File: config.mk
export PLATFORM = asap7
export DESIGN_NAME = deserializador_8_flat
export DESIGN_NICKNAME = d
export VERILOG_FILES = /design/src/rtl/deserializador_8_if.sv /design/src/rtl/deserializador_8.sv /design/src/flat_wrapper.sv
export SDC_FILE = /design/constraint.sdc
export NUM_CORES = 1
export LEC_CHECK = 0
export ABC_AREA = 0
export BUFFER_PORTS_ARGS = -buffer_cell BUFx2_ASAP7_75t_R
export CAP_MARGIN = 30
export CORE_ASPECT_RATIO = 0.6
export CORE_UTILIZATION = 54
export CORNER = WC
export CTS_CLUSTER_DIAMETER = 5
export DETAILED_ROUTE_END_ITERATION = 8
export PLACE_DENSITY = 0.9
export SYNTH_ARGS = -nofsm -noshare
export SYNTH_HDL_FRONTEND = slang
export SYNTH_HIERARCHICAL = 1
export SYNTH_MINIMUM_KEEP_SIZE = 0
export SYNTH_SLANG_ARGS = --single-unit
File: constraint.sdc
# times in ps, capacitances in fF
create_clock -name clk -period 865 [get_ports clk]
set_clock_uncertainty 10 [all_clocks]
set_input_delay 216.25 -clock clk [delete_from_list [all_inputs] [get_ports clk]]
set_output_delay 216.25 -clock clk [all_outputs]
set_load 3 [all_outputs]
File: src/rtl/deserializador_8_if.sv
// Byte-in / word-out bus between the PHY-side byte stream and the MAC-side packer.
// The master drives bytes and width selection; the slave (packer) returns assembled words.
interface deserializador_8_if #(
  parameter int BYTE_W = 8,
  parameter int WORD_W = 32
);
  logic [1:0]        PCLK;
  logic              MODO;
  logic [BYTE_W-1:0] in_8;
  logic              valid_in;
  logic              sync;
  logic [WORD_W-1:0] out_32;
  logic              valid_out;
  logic              busy;

  modport master (
    output PCLK, MODO, in_8, valid_in, sync,
    input  out_32, valid_out, busy
  );

  modport slave (
    input  PCLK, MODO, in_8, valid_in, sync,
    output out_32, valid_out, busy
  );
endinterface

File: src/rtl/deserializador_8.sv
// Receive-side byte packer: assembles 8-bit PHY bytes into 32/16/8-bit MAC words,
// first byte in the most significant used byte, unused upper bytes zero.

// One byte slot of the accumulator: load the incoming byte, clear on word start, else hold.
module deser_slot #(
  parameter int BYTE_W = 8
) (
  input  logic [BYTE_W-1:0] cur_i,
  input  logic [BYTE_W-1:0] byte_i,
  input  logic              we_i,
  input  logic              clr_i,
  output logic [BYTE_W-1:0] nxt_o
);
  assign nxt_o = we_i ? byte_i : (clr_i ? '0 : cur_i);
endmodule

module deserializador_8 #(
  parameter int BYTE_W = 8,
  parameter int WORD_W = 32
) (
  input  logic                 clk,
  input  logic                 reset_L,
  deserializador_8_if.slave    bus
);
  localparam int NB = WORD_W / BYTE_W;
  localparam int CW = 3;

  typedef enum logic {IDLE, COLLECT} state_e;

  state_e                       state_q;
  logic [CW-1:0]                cnt_q;
  logic [CW-1:0]                n_q;
  logic [NB-1:0][BYTE_W-1:0]    acc_q;
  logic [NB-1:0][BYTE_W-1:0]    acc_d;
  logic [NB-1:0][BYTE_W-1:0]    out_q;
  logic                         vld_q;
  logic                         busy_q;

  logic [CW-1:0] eff_n;
  logic [CW-1:0] n_use;
  logic [CW-1:0] k;
  logic [CW-1:0] pos;
  logic          start;
  logic          accept;
  logic          done;

  // A byte opens a new word when idle or when sync realigns; width is then sampled
  // from PCLK/MODO, otherwise the width latched at word start is used.
  always_comb begin
    eff_n = '0;
    if (bus.MODO) eff_n = CW'(NB);
    else begin
      case (bus.PCLK)
        2'b00:   eff_n = CW'(NB);
        2'b01:   eff_n = CW'(2);
        2'b10:   eff_n = CW'(1);
        default: eff_n = '0;
      endcase
    end
    start  = bus.sync || (state_q == IDLE);
    n_use  = start ? eff_n : n_q;
    k      = start ? '0 : cnt_q;
    accept = bus.valid_in && (n_use != '0);
    pos    = n_use - CW'(1) - k;
    done   = accept && ((k + CW'(1)) == n_use);
  end

  for (genvar i = 0; i < NB; i++) begin : g_slot
    deser_slot #(.BYTE_W(BYTE_W)) u_slot (
      .cur_i  (acc_q[i]),
      .byte_i (bus.in_8),
      .we_i   (accept && (pos == CW'(i))),
      .clr_i  (start),
      .nxt_o  (acc_d[i])
    );
  end

  always_ff @(posedge clk or negedge reset_L) begin
    if (!reset_L) begin
      state_q <= IDLE;
      cnt_q   <= '0;
      n_q     <= '0;
      acc_q   <= '0;
      out_q   <= '0;
      vld_q   <= 1'b0;
      busy_q  <= 1'b0;
    end else begin
      vld_q <= 1'b0;
      if (accept) begin
        if (done) begin
          out_q   <= acc_d;
          vld_q   <= 1'b1;
          acc_q   <= '0;
          cnt_q   <= '0;
          state_q <= IDLE;
          busy_q  <= 1'b0;
        end else begin
          acc_q   <= acc_d;
          cnt_q   <= k + CW'(1);
          n_q     <= n_use;
          state_q <= COLLECT;
          busy_q  <= 1'b1;
        end
      end else if (bus.sync) begin
        // Realign with no usable byte: drop the partial word entirely.
        acc_q   <= '0;
        cnt_q   <= '0;
        state_q <= IDLE;
        busy_q  <= 1'b0;
      end
    end
  end

  assign bus.out_32    = out_q;
  assign bus.valid_out = vld_q;
  assign bus.busy      = busy_q;
endmodule

File: src/flat_wrapper.sv
// flat-port wrapper written by rule: the top's interface ports become plain ports
module deserializador_8_flat 
#(
  parameter int BYTE_W = 8,
  parameter int WORD_W = 32
)
  (clk, reset_L, bus_PCLK, bus_MODO, bus_in_8, bus_valid_in, bus_sync, bus_out_32, bus_valid_out, bus_busy);
  deserializador_8_if #(.BYTE_W(BYTE_W), .WORD_W(WORD_W)) bus_i ();
  input  logic clk;
  input  logic reset_L;
  input wire logic [$bits(bus_i.PCLK)-1:0] bus_PCLK;
  input wire logic [$bits(bus_i.MODO)-1:0] bus_MODO;
  input wire logic [$bits(bus_i.in_8)-1:0] bus_in_8;
  input wire logic [$bits(bus_i.valid_in)-1:0] bus_valid_in;
  input wire logic [$bits(bus_i.sync)-1:0] bus_sync;
  output wire logic [$bits(bus_i.out_32)-1:0] bus_out_32;
  output wire logic [$bits(bus_i.valid_out)-1:0] bus_valid_out;
  output wire logic [$bits(bus_i.busy)-1:0] bus_busy;
  assign bus_i.PCLK = bus_PCLK;
  assign bus_i.MODO = bus_MODO;
  assign bus_i.in_8 = bus_in_8;
  assign bus_i.valid_in = bus_valid_in;
  assign bus_i.sync = bus_sync;
  assign bus_out_32 = bus_i.out_32;
  assign bus_valid_out = bus_i.valid_out;
  assign bus_busy = bus_i.busy;
  deserializador_8 #(.BYTE_W(BYTE_W), .WORD_W(WORD_W)) u_core (.clk(clk), .reset_L(reset_L), .bus(bus_i));
endmodule
Word level (Yosys, flattened, before mapping)
Index checks and enable logic that the tools add are counted.
{ "word_totals": {"regBits": 72, "word_cells": 59, "out_inout_bits": 34} }
{ "op_classes": {"reduce_logical": 13, "mux": 23, "addsub": 3, "n_eq_ne": 6, "bitwise": 2} }
{ "op_table": {"columns": ["operator", "count"], "rows": [
  ["32-bit 2-to-1 mux", 3],
  ["8-bit 2-to-1 mux", 8],
  ["3-bit 2-to-1 mux", 6],
  ["3-bit case mux with 3 select lines", 1],
  ["3-bit by 2-bit equality test with 1-bit output (second input constant)", 2],
  ["1-bit logical AND", 6],
  ["1-bit 2-to-1 mux", 5],
  ["2-bit AND reduction", 2],
  ["3-bit by 1-bit adder with 3-bit output (second input constant)", 1],
  ["3-bit by 1-bit equality test with 1-bit output (second input constant)", 1],
  ["3-bit equality test", 1],
  ["3-bit logical NOT", 1],
  ["3-bit nonzero test", 1],
  ["3-bit by 1-bit subtractor with 3-bit output (second input constant)", 1],
  ["3-bit subtractor", 1],
  ["2-bit by 1-bit equality test with 1-bit output (second input constant)", 1],
  ["2-bit equality test (second input constant)", 1],
  ["2-bit logical NOT", 1],
  ["1-bit inverter", 2],
  ["2-bit nonzero test", 1],
  ["1-bit logical OR", 1]
]} }

Logic depth before layout (Yosys ltp)
Gate-level depths: netlist of run 1.
{ "logic_depth": {"ltp_word": 11, "depth_mapped": 17} }

Cells and area by module
The synthesis of run 1 kept the hierarchy.
{ "modules_own_cells": {"columns": ["module", "cells_per_inst", "n_inst", "area_each_um2"], "rows": [
  ["deserializador_8", 390, 1, 53.873],
  ["deser_slot", 14, 4, 2.012]
]} }

Least setup slack after synthesis of run 1
OpenSTA, ideal clock, no wires.
{ "synth_timing": {"path_type": "input port to flip-flop", "startpoint": "in bus_sync", "endpoint": "reg u_core/acc_q[0] (netlist name)", "path_buffers": 4, "cell_stages": 17, "slack_ps": -4.3, "required_time_ps": 843.8, "t_arrival_ps": 848.1, "setup_time_ps": 11.2, "path_cell_list": "NOR2x2 -> BUFx6f -> OR4x1 -> OAI21x1 -> OA21x2 -> FAx1 -> INVx1 -> AO21x1 -> AO211x2 -> INVx3 -> BUFx6f -> BUFx6f -> NOR2x2 -> AO22x2 -> AND2x2 -> AO32x1 -> BUFx2"} }
{ "synth_rtl": {"columns": ["element", "line", "text"], "rows": [
  ["start, declared", "flat_wrapper.sv:15", "input wire logic [$bits(bus_i.sync)-1:0] bus_sync;"],
  ["end signal, assigned", "deserializador_8.sv:83", "acc_q <= '0;"],
  ["end signal, assigned", "deserializador_8.sv:93", "acc_q <= '0;"],
  ["end signal, assigned", "deserializador_8.sv:98", "acc_q <= acc_d;"],
  ["end, declared", "deserializador_8.sv:33", "logic [NB-1:0][BYTE_W-1:0] acc_q;"]
]} }

==> flow_metrics.py, run 1 <==
metrics = {
    "outcome": {
        "status": "completed",
    },
    "cts": {
        "cts_hold_buf": 0,
        "post_cts_resized": 0,
        "cts.reportedPaths.clkPinSlew_ps": 34,
        "clock-root-buffer": "BUFx4_ASAP7_75t_R",
        "cts_tree": "done",
        "tritoncts_num_sinks": 72,
        "cts_post_setup_buffers_inserted": 0,
        "clk_path_buf_depth": 2,
        "numCtsBuffers": 9,
        "htree_num_levels": 3,
        "worst_skew_pair.late_latency_ps": 92,
    },
    "timing": {
        "finalSetupViolCount": 0,
        "timing_worst_slew_pin_value_ps": 247,
        "final-hold-violation-count": 0,
        "finalSetupTns_ps": 0,
        "grt_setup_unrepaired": "no",
        "report.final.slew_viol_count": 0,
        "layout_min_cycle_time_ps": 748,
        "relSlewSlack_pct": 22.9,
        "final.period_utilization_pct": 86.4,
        "clock.fmax_mhz": 1340,
    },
    "worst_setup_path": {
        "worstPathArrival_ps": 799,
        "rr_startpoint": "u_core/state_q",
        "timing.critical_path.cells": "BUFx2, NOR2x2, OR4x1, OAI21x1, OA21x2, FAx1, BUFx2, NOR2x1, AND3x1, BUFx2, AO22x2, AND2x2, AO32x1",
        "origin_of_the_worst_setup_path": "bus_sync",
        "timing.critical_path.slowest_cell_delay_ps": 79,
        "dominant_delay_contributor_by_cell_family_on_the_critical_path": "simple AND/OR/NAND/NOR gates",
        "critical_path.most_common_cell": "BUFx2_ASAP7_75t_R",
        "worstPathRequired_ps": 916,
        "slowest_stage": "FAx1_ASAP7_75t_R",
        "cp_num_buf_inv": 3,
        "crit_type": "in -> reg",
        "endpoint_kind": "flop",
        "critPathLaunchType": "primary input",
        "cp_max_fo": 6,
    },
    "layout": {
        "footprint_of_the_flip_flops_and_latches_sq_um": 27.3,
        "utilization_of_the_core_after_routing_pct": 60.9,
        "fin_nets": 546,
        "number_of_fill_cells_in_the_layout": 566,
        "antenna_diode_count": 0,
        "area_growth_syn_to_layout_pct": 9.68,
        "mostFrequentLayoutCells": "INVx1_ASAP7_75t_R, DFFASRHQNx1_ASAP7_75t_R, TIEHIx1_ASAP7_75t_R",
        "layout.cells.most_common": "INVx1_ASAP7_75t_R",
        "fraction_of_final_layout_cells_with_drive_strength_greater_than_1_pct": 39.3,
        "area_taken_by_multi_input_logic_gates_sq_um": 25.4,
    },
    "logic_synthesis": {
        "post_synth_main_area_contributors": "DFFASRHQNx1_ASAP7_75t_R, AND2x2_ASAP7_75t_R, AO32x1_ASAP7_75t_R, INVx1_ASAP7_75t_R, AO22x2_ASAP7_75t_R",
        "avgSynthCellArea_sq_um": 0.139,
        "synthCells": 446,
        "synth_warnings": 37,
        "area_of_the_mapped_netlist_sq_um": 61.9,
        "postSynthRegisterBits": 72,
        "yosys.cell_types.count": 39,
        "synth_top_area_share_pct": 44.1,
        "synth-seq-area-share_pct": 44.1,
        "synthDominantAreaCellType": "DFFASRHQNx1_ASAP7_75t_R",
        "yosys_most_used_dff": "DFFASRHQNx1_ASAP7_75t_R",
        "async_flop_share_pct": 100,
    },
    "grt": {
        "globalRouteTotalUtil_pct": 9.08,
        "grt_max_degree": 52,
        "globalRouteOverflowTotal": 0,
        "grt_pass1_wl_um": 1910,
        "grt_pass1_vias": 3866,
    },
    "power": {
        "power-per-cell-area_mw_per_mm2": 2490,
        "pleak_uw": 0.776,
        "vdd_ir_drop_max_mv": 0.843,
    },
    "drt": {
        "postRouteWirelength_um": 1160,
        "detail_route.iter0.violations": 86,
        "ant_nets": 0,
        "dr_total_vias": 4131,
        "drt_first_pass_iters": 4,
        "wl_per_cell_um": 1.95,
        "post-route-drc-count": 0,
        "viasPerCell": 6.94,
    },
    "floorplan": {
        "num_rows": 30,
        "die_height_um": 10.3,
        "core_area_sq_um": 112,
        "dieArea_sq_um": 163,
        "chipWidth_um": 15.8,
        "ios": 49,
        "initial_core_utilization_pct": 55.5,
    },
    "placed_design": {
        "io_buffer_count": 48,
        "post-dp-hpwl_um": 818,
        "final_gp_congestion": 0.558,
    },
    "hold_path": {
        "min_from": "u_core/n_q[1]",
        "worst_hold_path_type": "reg -> reg",
    },
    "flow_run": {
        "max-cap-violations": 0,
    },
}
## routing by layer
layer,track usage (%),routed length [um],vias up
M2,21.1,408,2247
M6,0,0,0
M4,4.30,172,30
M3,17.3,557,321
M7,0,0,-
M1,-,-,1533
M5,2.04,22,0
## stage by stage
| step | cell area, sq um | hold WS (ps) | setup WS (ps) | cells | total power, uW |
|---|---|---|---|---|---|
| final | 67.9 | 86.5 | 117 | 595 | 169 |
| after global placement | 65.9 | 87.6 | 30.7 | 579 | 110 |
| after global routing | 67.9 | 93.2 | 92.7 | 595 | 175 |
| after detailed placement | 65.9 | 86.2 | 23.4 | 579 | 111 |
| after floorplan | 65.1 | 79.6 | 1.51 | 517 | 104 |
| after CTS | 67.9 | 86.5 | 121 | 595 | 169 |
## sequential cells by signal (all words and copies together), names as in the netlist
signal and cells:
u_core/acc_q 32, u_core/cnt_q 3, u_core/bus.valid_out 1, u_core/state_q 1, u_core/bus.out_32 32, u_core/n_q 3
## final timing paths
| kind | to | slack [ps] | cells after the start |
|---|---|---|---|
| worst min register to register | u_core/n_q[1] | 86 | 1 |
| max in group asynchronous | u_core/acc_q[12] | 499 | 2 |
| worst min-delay path | u_core/n_q[1] | 86 | 1 |
| worst max register to register | u_core/acc_q[18] | 150 | 12 |
| worst max-delay path | u_core/acc_q[18] | 117 | 13 |
| min in group asynchronous | u_core/bus.out_32[16] | 147 | 1 |
## cell usage after synthesis (2+ instances only)
cell type,instances
AND4x1_ASAP7_75t_R,2
OR3x1_ASAP7_75t_R,5
INVx1_ASAP7_75t_R,86
AND3x1_ASAP7_75t_R,4
NOR2x1_ASAP7_75t_R,3
AO22x2_ASAP7_75t_R,24
NOR2x2_ASAP7_75t_R,5
AND2x2_ASAP7_75t_R,67
AO21x1_ASAP7_75t_R,34
DFFASRHQNx1_ASAP7_75t_R,72
NAND2x1_ASAP7_75t_R,4
OA21x2_ASAP7_75t_R,5
BUFx2_ASAP7_75t_R,40
OR2x2_ASAP7_75t_R,2
BUFx6f_ASAP7_75t_R,10
AO21x2_ASAP7_75t_R,2
OAI21x1_ASAP7_75t_R,3
BUFx3_ASAP7_75t_R,8
AND4x2_ASAP7_75t_R,3
AO32x1_ASAP7_75t_R,33
AND2x4_ASAP7_75t_R,8
AO31x2_ASAP7_75t_R,9
## cell type report
type                            instances  area share, %
Inverter                               88           5.73
Tap cell                               60           2.58
Sequential cell                        72           40.2
Clock inverter                          2          0.279
Multi-Input combinational cell        226           37.3
Clock buffer                           14           2.66
Timing Repair Buffer                   61           6.59
Tie cell                               72           4.64
## where the power goes
part           switching [uW]  internal (uW)
clock                    27.5           31.6
combinational            28.7           21.5
sequential               3.45           55.8
total                    59.7            109
## kinds of logic after synthesis
group,Yosys count,share of synthesized area (%)
other,1,0.0706
adder cells (fa/ha/maj),1,0.330
AND/OR/NAND/NOR,109,17.3
XOR/XNOR,2,0.518
AO/OA/AOI/OAI,114,22.8
flip-flops,72,44.1
buffers and inverters,147,14.9
No activity file was read; power rests on OpenSTA's default activity.
==> run 2: changes to the inputs <==
- ABC_AREA: 0 -> 1
- CORE_MARGIN: not set -> 1
- PLACE_DENSITY: 0.9 -> 0.89
==> flow_metrics.py, run 2 <==
metrics = {
    "worst_setup_path": {
        "endpoint_kind": "flop",
        "timing.critical_path.depth": 13,
        "reg2reg_setup_slack_ps": 97,
        "origin_of_the_worst_setup_path": "u_core/state_q",
        "dominant_delay_contributor_by_cell_family_on_the_critical_path": "simple AND/OR/NAND/NOR gates",
        "r2r_cells": 13,
        "worstPathArrival_ps": 814,
        "cp_endpoint": "u_core/bus.out_32[3]",
        "cp_num_buf_inv": 4,
        "worstPathRequired_ps": 910,
        "critPathLaunchType": "flop",
        "crit_type": "reg -> reg",
        "rr_startpoint": "u_core/state_q",
        "reg2reg_to": "u_core/bus.out_32[3]",
        "timing.critical_path.cells": "NOR2x2, NAND2x2, OAI21x1, INVx1, FAx1, INVx1, AOI21x1, NAND3x2, INVx2, NAND2x1, OAI21x1, INVx1, OAI21x1",
        "timing.critical_path.slowest_cell_delay_ps": 152,
        "slowest_stage": "DFFASRHQNx1_ASAP7_75t_R",
        "cp_max_fo": 17,
    },
    "grt": {
        "globalRouteOverflowTotal": 0,
        "globalRouteTotalUtil_pct": 9.33,
        "grt_pass1_wl_um": 2120,
        "grt_max_degree": 44,
        "grt_pass1_vias": 4413,
    },
    "cts": {
        "htree_num_levels": 3,
        "cts_post_setup_buffers_inserted": 0,
        "tritoncts_num_sinks": 72,
        "cts.reportedPaths.clkPinSlew_ps": 33,
        "clk_path_buf_depth": 2,
        "cts_tree": "done",
        "cts_hold_buf": 0,
        "post_cts_resized": 0,
        "numCtsBuffers": 9,
        "worst_skew_pair.late_latency_ps": 91,
        "clock-root-buffer": "BUFx4_ASAP7_75t_R",
    },
    "drt": {
        "post-route-drc-count": 0,
        "drt_first_pass_iters": 3,
        "m4_length_um": 145,
        "dr_total_vias": 4651,
        "wl_per_cell_um": 1.85,
        "drt-m2-wl_um": 468,
        "viasPerCell": 6.64,
        "postRouteWirelength_um": 1290,
        "detail_route.iter0.violations": 54,
        "ant_nets": 0,
        "m3RoutedLength_um": 641,
    },
    "hold_path": {
        "worst_hold_path_type": "reg -> reg",
        "min_from": "u_core/bus.out_32[29]",
    },
    "timing": {
        "timing_worst_slew_pin_value_ps": 274,
        "timing.hold.ws_ps": 84.4,
        "worst_slack_ps": 96.8,
        "final.period_utilization_pct": 88.8,
        "report.final.slew_viol_count": 0,
        "clock.fmax_mhz": 1300,
        "layout_min_cycle_time_ps": 768,
        "grt_setup_unrepaired": "no",
        "final-hold-violation-count": 0,
        "relSlewSlack_pct": 14.3,
        "finalSetupTns_ps": 0,
        "finalSetupViolCount": 0,
    },
    "layout": {
        "mostFrequentLayoutCells": "OAI21x1_ASAP7_75t_R, INVx1_ASAP7_75t_R, NAND2x1_ASAP7_75t_R",
        "fraction_of_final_layout_cells_with_drive_strength_greater_than_1_pct": 16.0,
        "area_growth_syn_to_layout_pct": 10.2,
        "number_of_fill_cells_in_the_layout": 656,
        "antenna_diode_count": 0,
        "layout.cells.most_common": "OAI21x1_ASAP7_75t_R",
        "fin_nets": 650,
    },
    "power": {
        "total_power_uw": 147,
        "power-per-cell-area_mw_per_mm2": 1940,
        "vdd_ir_drop_max_mv": 0.715,
        "pleak_uw": 0.834,
    },
    "floorplan": {
        "initial_core_utilization_pct": 55.0,
        "num_rows": 32,
        "chipWidth_um": 16.6,
        "dieArea_sq_um": 178,
        "die_height_um": 10.8,
        "ios": 49,
        "core_area_sq_um": 126,
    },
    "logic_synthesis": {
        "yosys.cell_count.top_type": "OAI21x1_ASAP7_75t_R",
        "yosys.cell_types.count": 24,
        "postSynthRegisterBits": 72,
        "post_synth_main_area_contributors": "DFFASRHQNx1_ASAP7_75t_R, OAI21x1_ASAP7_75t_R, NAND2x1_ASAP7_75t_R, INVx1_ASAP7_75t_R, BUFx6f_ASAP7_75t_R",
        "synth_top_area_share_pct": 39.6,
        "avgSynthCellArea_sq_um": 0.133,
        "async_flop_share_pct": 100,
        "post_synth_most_frequent_cells": "OAI21x1_ASAP7_75t_R, INVx1_ASAP7_75t_R, NAND2x1_ASAP7_75t_R",
        "synthDominantAreaCellType": "DFFASRHQNx1_ASAP7_75t_R",
        "synth_warnings": 37,
        "area_of_the_mapped_netlist_sq_um": 69.0,
        "yosys_most_used_dff": "DFFASRHQNx1_ASAP7_75t_R",
        "synthCells": 517,
        "synth-seq-area-share_pct": 39.6,
    },
    "placed_design": {
        "post-dp-hpwl_um": 979,
        "final_gp_congestion": 0.551,
        "pre_cts_worst_setup_slack_ps": 17.3,
        "io_buffer_count": 48,
    },
    "flow_run": {
        "max-cap-violations": 0,
    },
    "outcome": {
        "status": "completed",
    },
}
==> run 2: how the worst min path moves through the flow <==
stage                                        to  cells after the start
final                     u_core/bus.out_32[29]                      3
after global routing      u_core/bus.out_32[29]                      3
after CTS                 u_core/bus.out_32[22]                      3
after detailed placement  u_core/bus.out_32[22]                      3
after global placement    u_core/bus.out_32[15]                      3
after floorplan                u_core/acc_q[24]                      3
==> run 2: worst reg2reg max path: stages, from the launching register on <==
cell	delay (ps)
DFFASRHQNx1_ASAP7_75t_R	152
NOR2x2_ASAP7_75t_R	89
NAND2x2_ASAP7_75t_R	48
OAI21x1_ASAP7_75t_R	36
INVx1_ASAP7_75t_R	29
FAx1_ASAP7_75t_R	67
INVx1_ASAP7_75t_R	31
AOI21x1_ASAP7_75t_R	60
NAND3x2_ASAP7_75t_R	28
INVx2_ASAP7_75t_R	74
NAND2x1_ASAP7_75t_R	40
OAI21x1_ASAP7_75t_R	16
INVx1_ASAP7_75t_R	29
OAI21x1_ASAP7_75t_R	23
==> run 2: cell type report <==
type | count | area [sq um] | share of cell area, %
Tap cell | 64 | 1.87 | 2.45
Tie cell | 72 | 3.15 | 4.14
Timing Repair Buffer | 63 | 4.86 | 6.38
Clock buffer | 13 | 1.55 | 2.03
Inverter | 124 | 5.55 | 7.30
Sequential cell | 72 | 27.3 | 35.9
Multi-Input combinational cell | 292 | 31.8 | 41.8
==> run 2: metrics by stage <==
step	util [%]	cell area, sq um	cells
2_1_floorplan	-	72.1	588
3_3_place_gp	59.4	74.5	687
3_5_place_dp	59.4	74.5	687
4_1_cts	60.6	76.0	700
5_1_grt	60.6	76.0	700
6_report	60.6	76.0	700
==> run 2: cell families after synthesis <==
logic type,after synthesis,share of synthesized area (%)
buf+inv,152,14.3
xor+xnor,4,0.930
fa+ha+maj,1,0.296
compound gates,151,25.6
other cells,1,0.0634
flops,72,39.6
simple gates,136,19.3
==> run 2: where the power goes <==
group	internal, uW	total, uW	leakage (uW)	switching [uW]
logic	11.6	45.6	0.675	33.3
registers	48.8	51.4	0.132	2.50
clock network	25.3	50.5	0.0266	25.1
total	85.7	147	0.834	60.9
==> run 2: per-layer routing <==
layer | part of all wire, % | GRT usage [%]
M2 | 36 | 21.6
M7 | 0 | 0
M3 | 50 | 18.8
M5 | 2.9 | 2.33
M6 | 0 | 0
M4 | 11 | 2.80
==> run 3: changes to the inputs <==
- CORE_UTILIZATION: 54 -> 30
- PLACE_DENSITY: 0.89 -> 0.61
==> flow_metrics.py, run 3 (synthesis results as in run 2) <==
metrics = {
    "layout": {
        "mostFrequentLayoutCells": "OAI21x1_ASAP7_75t_R, INVx1_ASAP7_75t_R, NAND2x1_ASAP7_75t_R",
        "fraction_of_final_layout_cells_with_drive_strength_greater_than_1_pct": 16.4,
        "utilization_of_the_core_after_routing_pct": 34.0,
        "area_growth_syn_to_layout_pct": 11.8,
        "antenna_diode_count": 0,
        "footprint_of_the_flip_flops_and_latches_sq_um": 27.3,
        "number_of_fill_cells_in_the_layout": 1142,
        "layout.cells.most_common": "OAI21x1_ASAP7_75t_R",
        "area_taken_by_multi_input_logic_gates_sq_um": 31.8,
        "final_area_sq_um": 77.1,
        "fin_nets": 650,
    },
    "drt": {
        "dr.max_layer_used": "M5",
        "viasPerCell": 6.11,
        "m3RoutedLength_um": 590,
        "dr_total_vias": 4427,
        "ant_nets": 0,
        "drt-m2-wl_um": 609,
        "wl_per_cell_um": 1.82,
        "drt_first_pass_iters": 2,
        "postRouteWirelength_um": 1320,
        "detail_route.iter0.violations": 103,
        "m4_length_um": 84,
        "post-route-drc-count": 0,
    },
    "cts": {
        "htree_num_levels": 3,
        "cts_tree": "done",
        "worst_skew_pair.late_latency_ps": 94,
        "cts_hold_buf": 0,
        "cts_post_setup_buffers_inserted": 0,
        "cts.reportedPaths.clkPinSlew_ps": 34,
        "numCtsBuffers": 9,
        "clk_path_buf_depth": 2,
        "post_cts_resized": 0,
        "clock-root-buffer": "BUFx4_ASAP7_75t_R",
        "tritoncts_num_sinks": 72,
    },
    "floorplan": {
        "num_rows": 43,
        "core_area_sq_um": 227,
        "ios": 49,
        "initial_core_utilization_pct": 30.4,
        "dieArea_sq_um": 297,
        "chipWidth_um": 21.6,
        "die_height_um": 13.7,
    },
    "placed_design": {
        "postPlaceCellArea_sq_um": 75.3,
        "final_gp_congestion": 0.533,
        "post-dp-hpwl_um": 986,
        "io_buffer_count": 48,
        "pre_cts_worst_setup_slack_ps": 43.0,
    },
    "grt": {
        "grt_pass1_vias": 4133,
        "globalRouteOverflowTotal": 0,
        "globalRouteTotalUtil_pct": 5.67,
        "grt_max_degree": 42,
        "grt_pass1_wl_um": 2120,
    },
    "timing": {
        "layout_min_cycle_time_ps": 724,
        "timing.hold.ws_ps": 83.9,
        "worst_slack_ps": 141,
        "clock.fmax_mhz": 1380,
        "grt_setup_unrepaired": "no",
        "finalSetupViolCount": 0,
        "report.final.slew_viol_count": 0,
        "timing_worst_slew_pin_value_ps": 241,
        "relSlewSlack_pct": 24.7,
        "final.period_utilization_pct": 83.7,
        "finalSetupTns_ps": 0,
        "final-hold-violation-count": 0,
    },
    "hold_path": {
        "min_from": "u_core/bus.out_32[23]",
        "worst_hold_path_type": "reg -> reg",
    },
    "worst_setup_path": {
        "cp_max_fo": 17,
        "origin_of_the_worst_setup_path": "u_core/state_q",
        "endpoint_kind": "flop",
        "critPathLaunchType": "flop",
        "rr_startpoint": "u_core/state_q",
        "worstPathArrival_ps": 772,
        "worstPathRequired_ps": 913,
        "crit_type": "reg -> reg",
    },
    "power": {
        "vdd_ir_drop_max_mv": 0.717,
        "p_int_uw": 88.7,
        "sw_frac_of_total_pct": 41.4,
        "pleak_uw": 0.844,
        "power-per-cell-area_mw_per_mm2": 1980,
        "switching_pwr_uw": 63.2,
        "power.clock.fraction_pct": 36.6,
        "power_frac_comb_pct": 29.8,
        "share_seq_of_total_power_pct": 33.6,
    },
    "flow_run": {
        "max-cap-violations": 0,
    },
    "outcome": {
        "status": "completed",
    },
}
run 3: cell types whose count changed in the layout (fill, tap and decap cells not counted), sizes merged:
cell	before	now
INV	124	127
run 3: path summary, 6_finish.rpt:
path	endpoint	slack [ps]	cells after the start
setup / recovery	u_core/bus.out_32[6]	141	12
hold / removal	u_core/bus.out_32[23]	84	3
setup reg to reg	u_core/bus.out_32[6]	141	12
hold reg to reg	u_core/bus.out_32[23]	84	3
max in group asynchronous	u_core/bus.out_32[11]	531	2
min in group asynchronous	u_core/bus.out_32[17]	142	1
run 3: per-stage QoR:
step	instances	total power (uW)
finish	725	153
global route	725	159
CTS	725	154
detailed placement	709	98.6
global placement	709	98.6
floorplan	588	94.2
run 3: per-layer routing:
metal / vias up / GRT usage, %
M7: - / 0
M6: 0 / 0
M5: 0 / 1.36
M4: 45 / 1.71
M3: 183 / 10.2
M2: 2477 / 14.6
M1: 1722 / -
run 3: critical path: stages, from the launching register on:
cell                     delay (ps)
DFFASRHQNx1_ASAP7_75t_R         152
NOR2x2_ASAP7_75t_R               57
BUFx2_ASAP7_75t_R                63
NAND2x2_ASAP7_75t_R              39
FAx1_ASAP7_75t_R                 68
INVx1_ASAP7_75t_R                30
AOI21x1_ASAP7_75t_R              58
NAND3x2_ASAP7_75t_R              27
INVx2_ASAP7_75t_R                74
NAND2x1_ASAP7_75t_R              35
OAI21x1_ASAP7_75t_R              16
INVx1_ASAP7_75t_R                28
OAI21x1_ASAP7_75t_R              22
run 3: area by class of cell:
cell class                 instances  share of cell area, %
clock buffer                      13                   2.08
inverter                         124                   7.20
sequential                        72                   35.4
multi-input combinational        292                   41.2
tie                               72                   4.08
clock inverter                     3                  0.321
timing repair buffer              63                   6.48
tap                               86                   3.25
run 3: power by group through the flow:
stage | combinational (uW) | clock (uW) | sequential, uW
2_1_floorplan | 42.5 | 0 | 51.7
3_3_place_gp | 45.9 | 0 | 52.7
3_5_place_dp | 45.9 | 0 | 52.7
4_1_cts | 46.0 | 56.9 | 51.3
5_1_grt | 48.4 | 59.4 | 51.5
6_report | 45.5 | 55.9 | 51.3
